--- config.mk ---
export PLATFORM = asap7
export DESIGN_NAME = udp_encoder_buf_flat
export DESIGN_NICKNAME = d
export VERILOG_FILES = /design/src/rtl/udp_encoder_buf_if.sv /design/src/rtl/udp_encoder_buf.sv /design/src/flat_wrapper.sv
export SDC_FILE = /design/constraint.sdc
export NUM_CORES = 1
export LEC_CHECK = 0
export BUFFER_PORTS_ARGS = -buffer_cell BUFx3_ASAP7_75t_R
export CORE_MARGIN = 1
export CORE_UTILIZATION = 35
export CORNER = TC
export CTS_CLUSTER_DIAMETER = 30
export DETAILED_ROUTE_END_ITERATION = 8
export GPL_TIMING_DRIVEN = 0
export HOLD_SLACK_MARGIN = 5.0
export PLACE_DENSITY = 0.54
export REMOVE_ABC_BUFFERS = 1
export SKIP_CTS_REPAIR_TIMING = 1
export SLEW_MARGIN = 20
export SYNTH_ARGS = -nofsm -noshare
export SYNTH_HDL_FRONTEND = slang
export SYNTH_SLANG_ARGS = --single-unit
--- constraint.sdc ---
# times in ps, capacitances in fF
create_clock -name clk -period 1110 [get_ports clk]
set_input_delay 55.5 -clock clk [delete_from_list [all_inputs] [get_ports clk]]
set_output_delay 55.5 -clock clk [all_outputs]
set_load 5 [all_outputs]
--- src/rtl/udp_encoder_buf_if.sv ---
// Bus bundle for udp_encoder_buf: payload/header inputs from the source, framed words out.
// Carries out_ready only when OUT_READY_EN is defined.
interface udp_encoder_buf_if #(
    parameter int DATA_W = 32
);
    logic              start;
    logic              data_av;
    logic [DATA_W-1:0] data;
    logic [31:0]       src_ip;
    logic [31:0]       dest_ip;
    logic [15:0]       src_port;
    logic [15:0]       dest_port;
    logic [15:0]       len_in;
    logic              no_chksum;
`ifdef OUT_READY_EN
    logic              out_ready;
`endif
    logic [DATA_W-1:0] pkg_data;
    logic              wr_en;
    logic              fin;
    logic              busy;
    logic              err;

    modport master (
        output start, data_av, data, src_ip, dest_ip, src_port, dest_port, len_in, no_chksum,
`ifdef OUT_READY_EN
        output out_ready,
`endif
        input  pkg_data, wr_en, fin, busy, err
    );

    modport slave (
        input  start, data_av, data, src_ip, dest_ip, src_port, dest_port, len_in, no_chksum,
`ifdef OUT_READY_EN
        input  out_ready,
`endif
        output pkg_data, wr_en, fin, busy, err
    );
endinterface

--- src/rtl/udp_encoder_buf.sv ---
// Buffered UDP encoder: stores the payload, sums the UDP checksum, then emits header + payload.
// Optional OUT_READY_EN adds out_ready backpressure on the output stream.
module udp_encoder_buf #(
    parameter int DATA_W = 32,
    parameter int DEPTH  = 16
) (
    input  logic             clk,
    input  logic             reset,
    udp_encoder_buf_if.slave bus
);
    localparam int unsigned BYTES     = DATA_W / 8;
    localparam int unsigned HALVES    = BYTES / 2;
    localparam int unsigned LOG2B     = $clog2(BYTES);
    localparam int unsigned AW        = (DEPTH > 1) ? $clog2(DEPTH) : 1;
    localparam int unsigned CW        = $clog2(DEPTH + 1);
    localparam int unsigned HDR_WORDS = 64 / DATA_W;
    localparam int unsigned MAX_LEN   = DEPTH * BYTES;

    localparam logic [2:0] S_IDLE = 3'd0;
    localparam logic [2:0] S_LOAD = 3'd1;
    localparam logic [2:0] S_SUM  = 3'd2;
    localparam logic [2:0] S_HDR  = 3'd3;
    localparam logic [2:0] S_PAY  = 3'd4;

    logic [2:0]        r_state;
    logic [31:0]       r_src_ip;
    logic [31:0]       r_dest_ip;
    logic [15:0]       r_src_port;
    logic [15:0]       r_dest_port;
    logic [15:0]       r_len;
    logic              r_nochk;
    logic [CW-1:0]     r_nw;
    logic [CW-1:0]     r_cnt;
    logic              r_hidx;
    logic [31:0]       r_acc;
    logic [15:0]       r_chk;
    logic              r_err;
    logic [DATA_W-1:0] r_buf [DEPTH];

    logic              w_idle;
    logic [15:0]       w_len;
    logic [CW-1:0]     w_wcnt;
    logic [16:0]       w_nw17;
    logic [CW-1:0]     w_nw_start;
    logic [CW-1:0]     w_nw;
    logic              w_bad;
    logic              w_start_ok;
    logic              w_accept;
    logic              w_last_in;
    logic [DATA_W-1:0] w_masked;
    logic [31:0]       w_wsum;
    logic [15:0]       w_ulen;
    logic [31:0]       w_sum;
    logic [16:0]       w_f1;
    logic [15:0]       w_f2;
    logic [15:0]       w_chk;
    logic              w_adv;
    logic              w_out;
    logic              w_hdr_last;
    logic              w_pay_last;
    logic [63:0]       w_hdr64;
    logic [63:0]       w_hdr_sh;

    // In IDLE the start-cycle word is judged against the live len_in, not the latched copy
    assign w_idle     = (r_state == S_IDLE);
    assign w_len      = w_idle ? bus.len_in : r_len;
    assign w_wcnt     = w_idle ? '0 : r_cnt;
    assign w_nw17     = ({1'b0, bus.len_in} + 17'(BYTES - 1)) >> LOG2B;
    assign w_nw_start = CW'(w_nw17);
    assign w_nw       = w_idle ? w_nw_start : r_nw;
    assign w_bad      = (32'(bus.len_in) > MAX_LEN) || (bus.len_in > 16'd65527);
    assign w_start_ok = w_idle && bus.start && !w_bad;
    assign w_accept   = bus.data_av && ((w_start_ok && (w_nw_start != '0)) || (r_state == S_LOAD));
    assign w_last_in  = (w_wcnt == CW'(w_nw - 1'b1));

    always_comb begin
        w_masked = bus.data;
        for (int unsigned b = 0; b < BYTES; b++) begin
            if (32'(w_wcnt) * BYTES + b >= 32'(w_len))
                w_masked[DATA_W-1-8*b -: 8] = 8'h00;
        end
    end

    always_comb begin
        w_wsum = '0;
        for (int unsigned h = 0; h < HALVES; h++)
            w_wsum = w_wsum + 32'(w_masked[DATA_W-1-16*h -: 16]);
    end

    assign w_ulen = r_len + 16'd8;
    assign w_sum  = r_acc + 32'(r_src_ip[31:16]) + 32'(r_src_ip[15:0])
                  + 32'(r_dest_ip[31:16]) + 32'(r_dest_ip[15:0]) + 32'h0000_0011
                  + 32'(w_ulen) + 32'(w_ulen) + 32'(r_src_port) + 32'(r_dest_port);
    assign w_f1   = 17'(w_sum[31:16]) + 17'(w_sum[15:0]);
    assign w_f2   = 16'(w_f1[16]) + w_f1[15:0];
    assign w_chk  = r_nochk ? 16'h0000 : ((~w_f2 == 16'h0000) ? 16'hFFFF : ~w_f2);

`ifdef OUT_READY_EN
    assign w_adv = bus.out_ready;
`else
    assign w_adv = 1'b1;
`endif

    assign w_out      = (r_state == S_HDR) || (r_state == S_PAY);
    assign w_hdr_last = (r_hidx == 1'(HDR_WORDS - 1));
    assign w_pay_last = (r_cnt == CW'(r_nw - 1'b1));

    always_ff @(posedge clk or negedge reset) begin
        if (!reset) begin
            r_state     <= S_IDLE;
            r_src_ip    <= '0;
            r_dest_ip   <= '0;
            r_src_port  <= '0;
            r_dest_port <= '0;
            r_len       <= '0;
            r_nochk     <= 1'b0;
            r_nw        <= '0;
            r_cnt       <= '0;
            r_hidx      <= 1'b0;
            r_acc       <= '0;
            r_chk       <= '0;
            r_err       <= 1'b0;
        end else begin
            r_err <= w_idle && bus.start && w_bad;
            case (r_state)
                S_IDLE: begin
                    if (w_start_ok) begin
                        r_src_ip    <= bus.src_ip;
                        r_dest_ip   <= bus.dest_ip;
                        r_src_port  <= bus.src_port;
                        r_dest_port <= bus.dest_port;
                        r_len       <= bus.len_in;
                        r_nochk     <= bus.no_chksum;
                        r_nw        <= w_nw_start;
                        r_acc       <= w_accept ? w_wsum : '0;
                        r_cnt       <= w_accept ? CW'(1) : '0;
                        if ((w_nw_start == '0) || (w_accept && w_last_in))
                            r_state <= S_SUM;
                        else
                            r_state <= S_LOAD;
                    end
                end
                S_LOAD: begin
                    if (w_accept) begin
                        r_acc <= r_acc + w_wsum;
                        r_cnt <= r_cnt + 1'b1;
                        if (w_last_in)
                            r_state <= S_SUM;
                    end
                end
                S_SUM: begin
                    r_chk   <= w_chk;
                    r_hidx  <= 1'b0;
                    r_cnt   <= '0;
                    r_state <= S_HDR;
                end
                S_HDR: begin
                    if (w_adv) begin
                        if (w_hdr_last)
                            r_state <= (r_nw == '0) ? S_IDLE : S_PAY;
                        else
                            r_hidx <= 1'b1;
                    end
                end
                S_PAY: begin
                    if (w_adv) begin
                        if (w_pay_last)
                            r_state <= S_IDLE;
                        else
                            r_cnt <= r_cnt + 1'b1;
                    end
                end
                default: r_state <= S_IDLE;
            endcase
        end
    end

    always_ff @(posedge clk) begin
        if (w_accept)
            r_buf[w_wcnt[AW-1:0]] <= w_masked;
    end

    // Header is built as one 64-bit image; 32-bit builds take its halves in turn
    assign w_hdr64  = {r_src_port, r_dest_port, w_ulen, r_chk};
    assign w_hdr_sh = r_hidx ? {w_hdr64[31:0], 32'h0} : w_hdr64;

    always_comb begin
        bus.pkg_data = '0;
        if (r_state == S_HDR)
            bus.pkg_data = w_hdr_sh[63 -: DATA_W];
        else if (r_state == S_PAY)
            bus.pkg_data = r_buf[r_cnt[AW-1:0]];
    end

    assign bus.wr_en = w_out && w_adv;
    assign bus.fin   = w_out && w_adv &&
                       (((r_state == S_HDR) && w_hdr_last && (r_nw == '0)) ||
                        ((r_state == S_PAY) && w_pay_last));
    assign bus.busy  = !w_idle;
    assign bus.err   = r_err;
endmodule

--- src/flat_wrapper.sv ---
// flat-port wrapper written by rule: the top's interface ports become plain ports
module udp_encoder_buf_flat 
#(
    parameter int DATA_W = 32,
    parameter int DEPTH  = 16
)
  (clk, reset, bus_start, bus_data_av, bus_data, bus_src_ip, bus_dest_ip, bus_src_port, bus_dest_port, bus_len_in, bus_no_chksum, bus_pkg_data, bus_wr_en, bus_fin, bus_busy, bus_err);
  udp_encoder_buf_if #(.DATA_W(DATA_W)) bus_i ();
  input  logic clk;
  input  logic reset;
  input wire logic [$bits(bus_i.start)-1:0] bus_start;
  input wire logic [$bits(bus_i.data_av)-1:0] bus_data_av;
  input wire logic [$bits(bus_i.data)-1:0] bus_data;
  input wire logic [$bits(bus_i.src_ip)-1:0] bus_src_ip;
  input wire logic [$bits(bus_i.dest_ip)-1:0] bus_dest_ip;
  input wire logic [$bits(bus_i.src_port)-1:0] bus_src_port;
  input wire logic [$bits(bus_i.dest_port)-1:0] bus_dest_port;
  input wire logic [$bits(bus_i.len_in)-1:0] bus_len_in;
  input wire logic [$bits(bus_i.no_chksum)-1:0] bus_no_chksum;
  output wire logic [$bits(bus_i.pkg_data)-1:0] bus_pkg_data;
  output wire logic [$bits(bus_i.wr_en)-1:0] bus_wr_en;
  output wire logic [$bits(bus_i.fin)-1:0] bus_fin;
  output wire logic [$bits(bus_i.busy)-1:0] bus_busy;
  output wire logic [$bits(bus_i.err)-1:0] bus_err;
  assign bus_i.start = bus_start;
  assign bus_i.data_av = bus_data_av;
  assign bus_i.data = bus_data;
  assign bus_i.src_ip = bus_src_ip;
  assign bus_i.dest_ip = bus_dest_ip;
  assign bus_i.src_port = bus_src_port;
  assign bus_i.dest_port = bus_dest_port;
  assign bus_i.len_in = bus_len_in;
  assign bus_i.no_chksum = bus_no_chksum;
  assign bus_pkg_data = bus_i.pkg_data;
  assign bus_wr_en = bus_i.wr_en;
  assign bus_fin = bus_i.fin;
  assign bus_busy = bus_i.busy;
  assign bus_err = bus_i.err;
  udp_encoder_buf #(.DATA_W(DATA_W), .DEPTH(DEPTH)) u_core (.clk(clk), .reset(reset), .bus(bus_i));
endmodule
=== Word-level counts from Yosys, hierarchy flattened ===
Memories as Yosys holds them, arrays and structs flattened.
Cells that the tools add are included.

* $add $sub $neg: 21
* Magnitude comparators: 6
* Equal/unequal tests: 12
* Muxes and demuxes: 32
* Bitwise logic cells: 1
* Reduce and logical (&&, ||, !) cells: 29

{| class="wikitable"
|+ Operators with widths
! operator !! count
|-
| 32-bit by 16-bit adder with 32-bit output || 8
|-
| 32-bit two-way mux || 5
|-
| 32-bit by 16-bit greater-or-equal comparator with 1-bit output || 3
|-
| 64-bit two-way mux || 1
|-
| 32-bit case mux with 2 select lines || 1
|-
| 16-bit two-way mux || 3
|-
| 16-bit by 16-bit adder with 17-bit output || 2
|-
| 32-bit adder || 1
|-
| 32-bit by 5-bit adder with 32-bit output, second input constant || 1
|-
| 8-bit two-way mux || 4
|-
| 5-bit two-way mux || 5
|-
| 5-bit case mux with 4 select lines || 1
|-
| 3-bit two-way mux || 6
|-
| 1-bit by 16-bit adder with 16-bit output || 1
|-
| 16-bit by 4-bit adder with 16-bit output, second input constant || 1
|-
| 7-bit by 2-bit adder with 8-bit output, second input constant || 2
|-
| 7-bit by 16-bit greater-or-equal comparator with 1-bit output || 1
|-
| 16-bit > comparator, second input constant || 1
|-
| 16-bit by 7-bit > comparator with 1-bit output, second input constant || 1
|-
| 16-bit zero test || 1
|-
| 16-bit NOT || 1
|-
| 3-bit case mux with 5 select lines || 1
|-
| 5-bit equality test || 2
|-
| 1-bit logical AND || 10
|-
| other kinds (23) || 38
|}

* Register bits: 176
* RAM bits: 512
* Input bits: 149
* Output and inout port bits: 36
* Word-level logic and storage cells: 115
* Memories kept: 1

{| class="wikitable"
|+ Memory list
! name !! words !! width !! read ports !! clocked after Yosys merged registers in !! wr ports !! RTL line !! source
|-
| u_core.r_buf || 16 || 32 || 1 || 0 || 1 || udp_encoder_buf.sv:38 || <nowiki>logic [DATA_W-1:0] r_buf [DEPTH];</nowiki>
|}

=== Depth between registers and ports, before layout ===
Gate-level depths: netlist (run 1).

* Depth after elaboration: 15
* Gate-level depth with buffers: 34
* Depth with buffers taken out: 30

=== Worst setup path after synthesis (run 1) ===
Ideal clock, no wire load.

* Kind: register to register
* Start point: reg u_core.r_len[4]
* End point: reg u_core.r_chk[0]
* Library setup time: 18.8 ps
* Data arrival time: 1,160.6 ps
* Required time: 1,091.2 ps
* Setup slack: -69.4 ps
* Cell stages (with the launch flop): 30
* Buffers on the path: 2
* Clock period less this slack: 1,179.4 ps
* Path through: DFFASRHQNx1 > OR4x1 > OR3x1 > OR2x2 > XNOR2x2 > FAx1 > INVx1 > FAx1 > FAx1 > INVx1 > FAx1 > XNOR2x2 > OR4x1 > AO211x2 > AO221x1 > NAND2x1 > MAJx2 > AO21x1 > BUFx2 > AO32x1 > NAND3x1 > OR3x1 > OR2x2 > OR4x1 > OAI21x1 > AND5x2 > XOR2x1 > AND5x2 > BUFx6f > AO21x2

* Longest elaborated chain between the ends: 11

{| class="wikitable"
|+ Ends and longest elaborated chain
! element !! RTL line !! source
|-
| start, declared || udp_encoder_buf.sv:30 || <nowiki>logic [15:0] r_len;</nowiki>
|-
| start signal, assigned || udp_encoder_buf.sv:132 || <nowiki>r_len <= bus.len_in;</nowiki>
|-
| 16-bit by 4-bit adder with 16-bit output * || udp_encoder_buf.sv:90 || <nowiki>assign w_ulen = r_len + 16'd8;</nowiki>
|-
| 32-bit by 16-bit adder with 32-bit output || udp_encoder_buf.sv:93 || <nowiki>+ 32'(w_ulen) + 32'(w_ulen) + 32'(r_src_port) + 32'(r_dest_port);</nowiki>
|-
| 32-bit by 16-bit adder with 32-bit output * (3 in series) || udp_encoder_buf.sv:93 ||
|-
| 16-bit by 16-bit adder with 17-bit output * || udp_encoder_buf.sv:94 || <nowiki>assign w_f1 = 17'(w_sum[31:16]) + 17'(w_sum[15:0]);</nowiki>
|-
| 1-bit by 16-bit adder with 16-bit output * || udp_encoder_buf.sv:95 || <nowiki>assign w_f2 = 16'(w_f1[16]) + w_f1[15:0];</nowiki>
|-
| 16-bit NOT * || udp_encoder_buf.sv:96 || <nowiki>assign w_chk = r_nochk ? 16'h0000 : ((~w_f2 == 16'h0000) ? 16'hFFFF : ~w_f2);</nowiki>
|-
| 16-bit zero test || udp_encoder_buf.sv:96 ||
|-
| 16-bit two-way mux * (2 in series) || udp_encoder_buf.sv:96 ||
|-
| end signal, assigned || udp_encoder_buf.sv:152 || <nowiki>r_chk <= w_chk;</nowiki>
|-
| end, declared || udp_encoder_buf.sv:36 || <nowiki>logic [15:0] r_chk;</nowiki>
|}

Every way passes the cells marked *; elsewhere a longest branch is shown, timed or not.
A chain may end at the register's enable or synchronous reset.

=== Worst setup path after layout (run 1) ===
* Start point: reg u_core.r_len[6]
* End point: reg u_core.r_chk[11]

Same word-level chain as after synthesis.

==> summary.txt, run 1 <==
HPWL Detailed - 11700 um
worst hold endpoint - u_core.r_len[6]
core box area - 1690 um2
CP max FO - 8
Reg2Reg Depth - 26
CTS tree - built
I/O pin cnt - 185
CTS root buffer - BUFx8
Hold Crit Class - primary input to flip-flop
filler cell count - 8287
Post-Synthesis Cell Area - 597 um2
n_diodes - 0
count of max-cap constraint violations - 0
CTS clock-pin slew for the worst setup and hold paths - 19 ps
synthesized instance count - 4741
Post-route DRC - 0
setup TNS - -1882 ps
WL/cell - 2.72 um
Worst-Margin Slew - 202 ps
GPL Wtd Cong - 0.566
post-synth cell types - 50
Final ANT Viol Nets - 0
vias in the first global route - 36400
setup ws final - -123 ps
die area - 1870 um2
die height - 43.3 um
Achievable Freq - 811 MHz
fraction of layout cells with a size suffix above 1 - 32.9%
status - finished with violations
kind of critical path - flip-flop to flip-flop
post-synthesis area per instance - 0.126 um2
Max-slew headroom - 36.8%
Area Growth Syn to Fin - 15.8%
CTS Buf Count - 41
CP startpoint kind - flip-flop
prevailing post-synth register cell - DFFHQNx1
DR iter-0 viols - 967
port bufs - 184
number of nets in the layout - 5670
WHS Path Cells - 4
Tot GR Track Use - 9.67%
Die W - 43.3 um
critical path data required time - 1190 ps
Starting Density - 35.3%
fin crit share - 111%
RR Startpoint - u_core.r_len[6]
CTS Sinks - 688
Clock Latency Late Sink - 106 ps
Worst Skew - 11.8 ps
row count - 152
Synth warnings - 1
R2R Setup Slk - -123 ps
final hold vios - 0
Synth async-reset ratio - 25.6%
Final Critical Period - 1233 ps
CP arrival - 1312 ps
H-tree Lvls - 2
setup violators final - 16
first-pass iteration count of the detailed router - 4
Reg-to-Reg End - u_core.r_chk[11]
Yosys reg bits - 688
Clock Path Buffers - 3
final wirelength - 15800 um
Avg Vias per Cell - 7.51
grt total ovfl - 0
Vias - 43800
crit end category - flip-flop
unrepaired setup endpoints after global routing - true
worst min-delay path startpoint - bus_len_in[6]
Slew Viols, Final - 0
failing checks - negative setup slack
largest net degree at the start of global routing - 65
first-pass GRT wire length - 22400 um
sequential share of the synthesized area - 36.2%
## stage by stage
stage | hold slack, ps | cell area [um2] | setup slack, ps | util (%) | cells
global route | 4.89 | 691 | -163 | 40.8 | 5826
detailed placement | 61.7 | 640 | -364 | 37.8 | 5337
global placement | 61.1 | 606 | -2846 | 35.8 | 5126
CTS | -59.2 | 658 | -368 | 38.9 | 5410
floorplan | 34.3 | 578 | -1708 | - | 4561
finish | 13.9 | 691 | -123 | 40.8 | 5826
## synth_stat cells, types with 54 or more instances
cell           n  area share (%)
OAI21x1       66             1.3
AO21x1       831              12
OR2x2         54            0.79
AND2x2       222             3.3
DFFASRHQNx1  176              11
NAND2x1      242             3.5
OR3x1        147             2.2
DFFHQNx1     512              25
NOR2x1       668             9.8
AND3x1       126             1.8
OA21x2       121             2.1
BUFx2        349             4.3
XNOR2x2      107             2.9
OA211x2      236             4.6
INVx1        427             3.1
FAx1         106             3.6
## layout make-up
cell class / instances / area [um2] / share of cell area (%)
Clock buffer: 59 / 15.7 / 2.26
Tie cell: 176 / 7.70 / 1.11
Clock inverter: 14 / 2.55 / 0.369
Tap cell: 381 / 11.1 / 1.61
Multi-Input combinational cell: 3273 / 337 / 48.8
Timing Repair inverter: 1 / 0.117 / 0.0169
Timing Repair Buffer: 807 / 82.1 / 11.9
Inverter: 427 / 19.0 / 2.75
Sequential cell: 688 / 216 / 31.2
## state kept, by name, summed over array words and instances (netlist names)
signal,flops
u_core.r_buf,512
u_core.r_acc,32
u_core.r_dest_ip,32
u_core.r_src_ip,32
u_core.r_chk,16
u_core.r_dest_port,16
u_core.r_len,16
u_core.r_src_port,16
u_core.r_cnt,5
u_core.r_nw,5
u_core.r_state,3
u_core.bus.err,1
u_core.r_hidx,1
u_core.r_nochk,1
## layer usage
metal	wire [um]	track usage [%]	vias to the layer above
M1	-	-	16800
M2	6590	23.9	24900
M3	7750	19.7	1883
M4	1190	2.01	195
M5	315	1.42	0
M6	0	0	0
M7	0	0	-
## kinds of logic (layout without fill, tap and decap cells)
logic type                 after synthesis  after routing  synth area share, %
adders and majority gates              140            140                 4.37
DFF                                    688            688                 36.2
and+or+nand+nor                       1557           1559                 23.4
buffers and inverters                  782           1308                 7.51
xor gates and xnor gates               161            161                 4.33
AOI/OAI and AO/OA                     1412           1413                 24.2
other                                    1            176              0.00733
## placed cells by master (no fill, tap or decap), types with 10 or more instances in the layout
cell type    netlist  routed
OA211x2          236     236
FAx1             106     106
BUFx3              2     275
DFFASRHQNx1      176     176
TIEHIx1            1     176
OAI21x1           66      66
OR5x1             14      13
AO32x1            10      10
BUFx2            349     320
BUFx6f             3     198
AO21x1           831     828
NOR3x1            11      11
DFFHQNx1         512     512
OR2x2             54      54
OR3x1            147     146
NAND2x1          242     239
BUFx16f            0      44
XOR2x2            53      53
AND3x1           126     124
AO21x2            11      15
AND4x1            26      25
OR4x1             30      29
AOI21x1           31      31
INVx1            427     422
AND2x2           222     217
OA21x2           121     121
AO221x1           17      17
OAI22x1           14      14
XNOR2x2          107     107
OA31x2            13      13
AO22x1            11      10
MAJx2             34      33
NOR2x1           668     668
## critical path, cell delays in order, from the launching register on
cell         delay, ps
DFFASRHQNx1         80
OR4x2               66
OR5x2               68
XOR2x2              35
FAx1                98
FAx1                79
FAx1                49
INVx1               20
FAx1                65
BUFx3               26
XOR2x2              38
NAND2x2             13
OR3x1               31
AO221x1             34
NAND2x1             14
MAJx3               36
XNOR2x2             49
NAND2x1             18
AOI21x1             24
OA211x2             36
OR5x1               61
OA211x2             47
XOR2x2              42
AND5x1              42
AND4x1              38
AND5x2              56
AO21x2              30
## how the worst max path moves through the flow
stage                       from                  end  cells after the start
5_1_grt          u_core.r_len[4]     u_core.r_chk[11]                     26
6_report         u_core.r_len[6]     u_core.r_chk[11]                     26
3_3_place_gp     u_core.r_cnt[0]  u_core.r_buf[5][11]                      5
3_5_place_dp   u_core.r_state[0]     u_core.r_acc[30]                     25
2_1_floorplan    u_core.r_cnt[0]  u_core.r_buf[13][0]                      5
4_1_cts        u_core.r_state[0]     u_core.r_acc[27]                     25
Power of run 1 is left out: the tool's default activity adds up to more than one toggle a clock period on the data nets, which glitch-free logic cannot reach.
==> run 2: changes to the inputs <==
PLACE_DENSITY = 0.52   (was 0.54)
SKIP_CTS_REPAIR_TIMING = default   (was 1)
clock period = 1418 ps   (was 1110 ps; I/O delays follow)
==> summary.txt, run 2 (synthesis results as in run 1) <==
status - finished, final reports clean (was finished with violations)
CP arrival - 1454 ps (was 1312 ps)
multi-input logic area - 336 um2 (was 337 um2)
most frequent cells in the layout - AO21x1 (830), NOR2x1 (668), DFFHQNx1 (512) (was AO21x1 (828), NOR2x1 (668), DFFHQNx1 (512))
Clock Path Buffers - 3 (unchanged)
fraction of layout cells with a size suffix above 1 - 30.3% (was 32.9%)
vias in the first global route - 37700 (was 36400)
CTS root buffer - BUFx8 (unchanged)
unrepaired setup endpoints after global routing - false (was true)
Area Growth Syn to Fin - 13.1% (was 15.8%)
CP startpoint kind - flip-flop (unchanged)
utilization after layout - 39.9% (was 40.8%)
CTS Buf Count - 41 (unchanged)
Hold Crit Class - primary input to flip-flop (unchanged)
Worst-Margin Slew - 202 ps (about the same)
Worst Skew - 10.3 ps (was 11.8 ps)
first-pass iteration count of the detailed router - 4 (unchanged)
Achievable Freq - 725 MHz (was 811 MHz)
number of nets in the layout - 5482 (was 5670)
Clock Latency Late Sink - 102 ps (was 106 ps)
filler cell count - 8337 (was 8287)
setup violators final - 0 (was 16)
WL M2 - 6560 um (was 6590 um)
DR iter-0 viols - 1069 (was 967)
Starting Density - 35.3% (unchanged)
Tot GR Track Use - 9.87% (was 9.67%)
Die W - 43.3 um (unchanged)
HPWL Detailed - 12000 um (was 11700 um)
Avg Vias per Cell - 7.61 (was 7.51)
Largest register FFs - 512 (unchanged)
first-pass GRT wire length - 22900 um (was 22400 um)
core box area - 1690 um2 (unchanged)
port bufs - 184 (unchanged)
register area - 216 um2 (unchanged)
CTS tree - built (unchanged)
grt total ovfl - 0 (unchanged)
row count - 152 (unchanged)
crit end category - flip-flop (unchanged)
commonest non-fill, non-tap cell in the layout - AO21x1 (unchanged)
fin crit share - 97.2% (was 111%)
count of max-cap constraint violations - 0 (unchanged)
H-tree Lvls - 2 (unchanged)
n_diodes - 0 (unchanged)
Min Hold Slack - 16.7 ps (was 13.9 ps)
Max-slew headroom - 36.9% (was 36.8%)
die height - 43.3 um (unchanged)
Final ANT Viol Nets - 0 (unchanged)
DR WL M3 - 7760 um (was 7750 um)
final wirelength - 15800 um (about the same)
final hold vios - 0 (unchanged)
WL/cell - 2.81 um (was 2.72 um)
Post-route DRC - 0 (unchanged)
GPL Wtd Cong - 0.564 (was 0.566)
I/O pin cnt - 185 (unchanged)
CTS Sinks - 688 (unchanged)
critical path data required time - 1494 ps (was 1190 ps)
CP max FO - 23 (was 8)
M4 Wirelength - 1140 um (was 1190 um)
largest net degree at the start of global routing - 69 (was 65)
die area - 1870 um2 (unchanged)
Final Critical Period - 1379 ps (was 1233 ps)
CTS clock-pin slew for the worst setup and hold paths - 16 ps (was 19 ps)
Slew Viols, Final - 0 (unchanged)
kind of critical path - flip-flop to flip-flop (unchanged)
Vias - 42900 (was 43800)
## run 2: changes by cell type in the layout (fill, tap and decap cells not counted), sizes merged
cell     previous run  this run
AND3              127       126
AND5                7         6
AO21              843       842
INV               438       433
CKINVDC             4         3
BUF               866       687
## run 2: cell type report
class	count	area share, %
Tie cell	176	1.14
Clock inverter	9	0.246
Sequential cell	688	32.0
Clock buffer	64	2.35
Multi-Input combinational cell	3270	49.8
Tap cell	381	1.65
Inverter	427	2.79
Timing Repair Buffer	623	10.0
## run 2: critical path, cell delays in order (launching register included)
cell	delay (ps)
DFFASRHQNx1	124
AND3x2	93
INVx2	73
AND5x1	63
AOI21x1	74
AO21x1	64
AND2x2	61
FAx1	115
FAx1	57
FAx1	40
MAJx2	41
MAJx2	30
FAx1	21
INVx1	19
FAx1	28
INVx1	20
FAx1	55
FAx1	53
OA211x2	48
AO221x1	36
AO221x1	38
AO21x1	28
AO21x1	40
OR2x2	38
OR5x1	52
AOI21x1	15
## run 2: metrics by stage
step           instance area [um2]  setup slack, ps  TNS (ps)  cells
2_1_floorplan                  578            -1400   -462579   4561
3_3_place_gp                   606            -2580   -869387   5126
3_5_place_dp                   641            -49.1      -344   5342
4_1_cts                        674             1.09         0   5627
5_1_grt                        675            0.784         0   5638
6_report                       675             39.4         0   5638
## run 2: final timing paths
kind | startpoint | endpoint | slack (ps) | cells after the start
setup / recovery | u_core.r_state[0] | u_core.r_acc[30] | 39 | 25
hold / removal | bus_len_in[2] | u_core.r_len[2] | 17 | 3
setup reg to reg | u_core.r_state[0] | u_core.r_acc[30] | 39 | 25
hold reg to reg | u_core.r_acc[3] | u_core.r_acc[3] | 63 | 1
max in group asynchronous | reset | u_core.r_src_ip[2] | 1248 | 6
min in group asynchronous | reset | u_core.r_src_ip[29] | 35 | 5
## run 2: timing repair
item / CTS / global route
setup buffers: 1 / 10
hold buffers: 211 / 1
setup endpoints to repair: 26 / 28
pin swaps: 2 / 4
hold endpoints to repair: 164 / 1
## run 2: metal layers
layer / track usage [%] / vias up / share of wire [%]
M2: 23.7 / 24600 / 41
M3: 20.5 / 1702 / 49
M1: - / 16400 / -
M4: 2.13 / 234 / 7.2
M7: 0 / - / 0
M5: 1.61 / 0 / 2.4
M6: 0 / 0 / 0
Power of run 2 is left out for the same reason.
==> run 3: changes to the inputs <==
==> constraint.sdc (replaced) <==
# times in ps, capacitances in fF
create_clock -name clk -period 1418 [get_ports clk]
set_input_delay 212.7 -clock clk [delete_from_list [all_inputs] [get_ports clk]]
set_output_delay 212.7 -clock clk [all_outputs]
set_load 5 [all_outputs]
==> summary.txt, run 3 (synthesis results as in run 1) <==
R2R Setup Slk - 39 ps (about the same)
Hold Crit Class - flip-flop to flip-flop (was primary input to flip-flop)
Clock Latency Late Sink - 102 ps (about the same)
CP max FO - 23 (unchanged)
CTS Hold Bufs - 0 (was 211)
setup ws final - 38.7 ps (was 39.4 ps)
critical path data required time - 1493 ps (was 1494 ps)
status - finished, final reports clean (unchanged)
CTS Buf Count - 41 (unchanged)
CTS clock-pin slew for the worst setup and hold paths - 16 ps (about the same)
port bufs - 184 (unchanged)
Worst Skew - 10.4 ps (was 10.3 ps)
CP startpoint kind - flip-flop (unchanged)
n_diodes - 0 (unchanged)
Area Growth Syn to Fin - 10.5% (was 13.1%)
number of nets in the layout - 5270 (was 5482)
vias in the first global route - 36600 (was 37700)
Achievable Freq - 725 MHz (about the same)
grt total ovfl - 0 (unchanged)
RR Startpoint - u_core.r_state[0] (unchanged)
first-pass iteration count of the detailed router - 4 (unchanged)
placed cell area - 641 um2 (unchanged)
count of max-cap constraint violations - 0 (unchanged)
CTS root buffer - BUFx8 (unchanged)
Post-route DRC - 0 (unchanged)
fin area - 659 um2 (was 675 um2)
Tot GR Track Use - 9.82% (was 9.87%)
die height - 43.3 um (unchanged)
CP Launch Point - u_core.r_state[0] (unchanged)
Final ANT Viol Nets - 0 (unchanged)
crit end category - flip-flop (unchanged)
slowest CP cell - DFFASRHQNx1 (unchanged)
WL/cell - 2.90 um (was 2.81 um)
commonest non-fill, non-tap cell in the layout - AO21x1 (unchanged)
final hold vios - 0 (unchanged)
GPL Wtd Cong - 0.564 (unchanged)
HPWL Detailed - 12000 um (unchanged)
die area - 1870 um2 (unchanged)
first-pass GRT wire length - 22600 um (was 22900 um)
setup TNS - 0 ps (unchanged)
Clock Path Buffers - 3 (unchanged)
Starting Density - 35.3% (unchanged)
kind of critical path - flip-flop to flip-flop (unchanged)
CP arrival - 1454 ps (about the same)
Largest delay share family, worst path - adder cells (unchanged)
fin crit share - 97.3% (was 97.2%)
pre-CTS setup slack - -49.1 ps (unchanged)
Critical Path Stages - 25 (unchanged)
final wirelength - 15700 um (was 15800 um)
crit path to - u_core.r_acc[30] (unchanged)
core box area - 1690 um2 (unchanged)
Slew Viols, Final - 0 (unchanged)
row count - 152 (unchanged)
Final Critical Period - 1379 ps (about the same)
H-tree Lvls - 2 (unchanged)
Worst-Margin Slew - 201 ps (was 202 ps)
Die W - 43.3 um (unchanged)
Vias - 41800 (was 42900)
most frequent cells in the layout - AO21x1 (830), NOR2x1 (668), DFFHQNx1 (512) (unchanged)
crit path buf inv count - 3 (unchanged)
worst stage delay on the critical path - 124 ps (about the same)
Reg2Reg Depth - 25 (unchanged)
largest net degree at the start of global routing - 69 (unchanged)
Max-slew headroom - 37.3% (was 36.9%)
I/O pin cnt - 185 (unchanged)
CTS Sinks - 688 (unchanged)
Largest register FFs - 512 (unchanged)
cell mode on critical path - FAx1 (unchanged)
DR iter-0 viols - 1012 (was 1069)
CTS tree - built (unchanged)
Reg-to-Reg End - u_core.r_acc[30] (unchanged)
setup violators final - 0 (unchanged)
Avg Vias per Cell - 7.69 (was 7.61)
filler cell count - 8272 (was 8337)
fraction of layout cells with a size suffix above 1 - 27.4% (was 30.3%)
unrepaired setup endpoints after global routing - false (unchanged)
[run 3: cell types whose count changed in the layout (fill, tap and decap cells not counted), sizes merged]
cell	delta
BUF	-212
[run 3: metrics by stage]
stage	std cells	hold WS, ps	utilization (%)
2_1_floorplan	4561	59.0	-
3_3_place_gp	5126	62.2	35.8
3_5_place_dp	5342	63.0	37.8
4_1_cts	5416	62.9	38.9
5_1_grt	5426	65.1	38.9
6_report	5426	62.6	38.9
[run 3: worst register-to-register path, stage delays in order (launching register included)]
cell and delay, ps:
DFFASRHQNx1 124, AND3x2 92, INVx2 79, AND5x1 72, AOI21x1 78, AO21x1 66, AND2x2 63, FAx1 116
FAx1 58, FAx1 40, MAJx2 41, MAJx2 30, FAx1 22, INVx1 19, FAx1 28, INVx1 20
FAx1 55, FAx1 53, OA211x2 48, AO221x1 36, AO221x1 38, AO21x1 28, AO21x1 40, OR2x2 40
OR5x1 52, AOI21x1 15
[run 3: worst min-delay path by stage]
| stage | from | to | slack, ps | depth (start not counted) |
|---|---|---|---|---|
| 6_report | u_core.r_acc[3] | u_core.r_acc[3] | 63 | 1 |
| 4_1_cts | u_core.r_acc[3] | u_core.r_acc[3] | 63 | 1 |
| 5_1_grt | u_core.r_acc[3] | u_core.r_acc[3] | 65 | 1 |
| 2_1_floorplan | u_core.r_acc[3] | u_core.r_acc[3] | 59 | 1 |
| 3_3_place_gp | u_core.r_acc[3] | u_core.r_acc[3] | 62 | 1 |
| 3_5_place_dp | u_core.r_acc[3] | u_core.r_acc[3] | 63 | 1 |
[run 3: cell type report]
cell class,instances,area (um2),share of cell area (%)
clock buffer,64,15.9,2.41
clock inverter,9,1.66,0.252
inverter,427,18.8,2.86
multi-input combinational,3270,336,51.0
sequential,688,216,32.8
tap,381,11.1,1.69
tie,176,7.70,1.17
timing repair buffer,411,52.2,7.91
[run 3: what timing repair did]
item,in CTS,in global routing
endpoints found under the setup margin,26,28
cloned,0,0
gates resized for setup,1,2
setup buffers,1,10
pin swaps,2,4
[run 3: layer usage]
metal	up-vias	part of all wire (%)	GRT usage [%]	wire, um
M1	16000	-	-	-
M2	23900	41	23.3	6520
M3	1635	49	20.3	7680
M4	229	7.3	2.41	1150
M5	0	2.4	1.61	373
M6	0	0	0	0
M7	-	0	0	0
Power of run 3 is left out for the same reason.
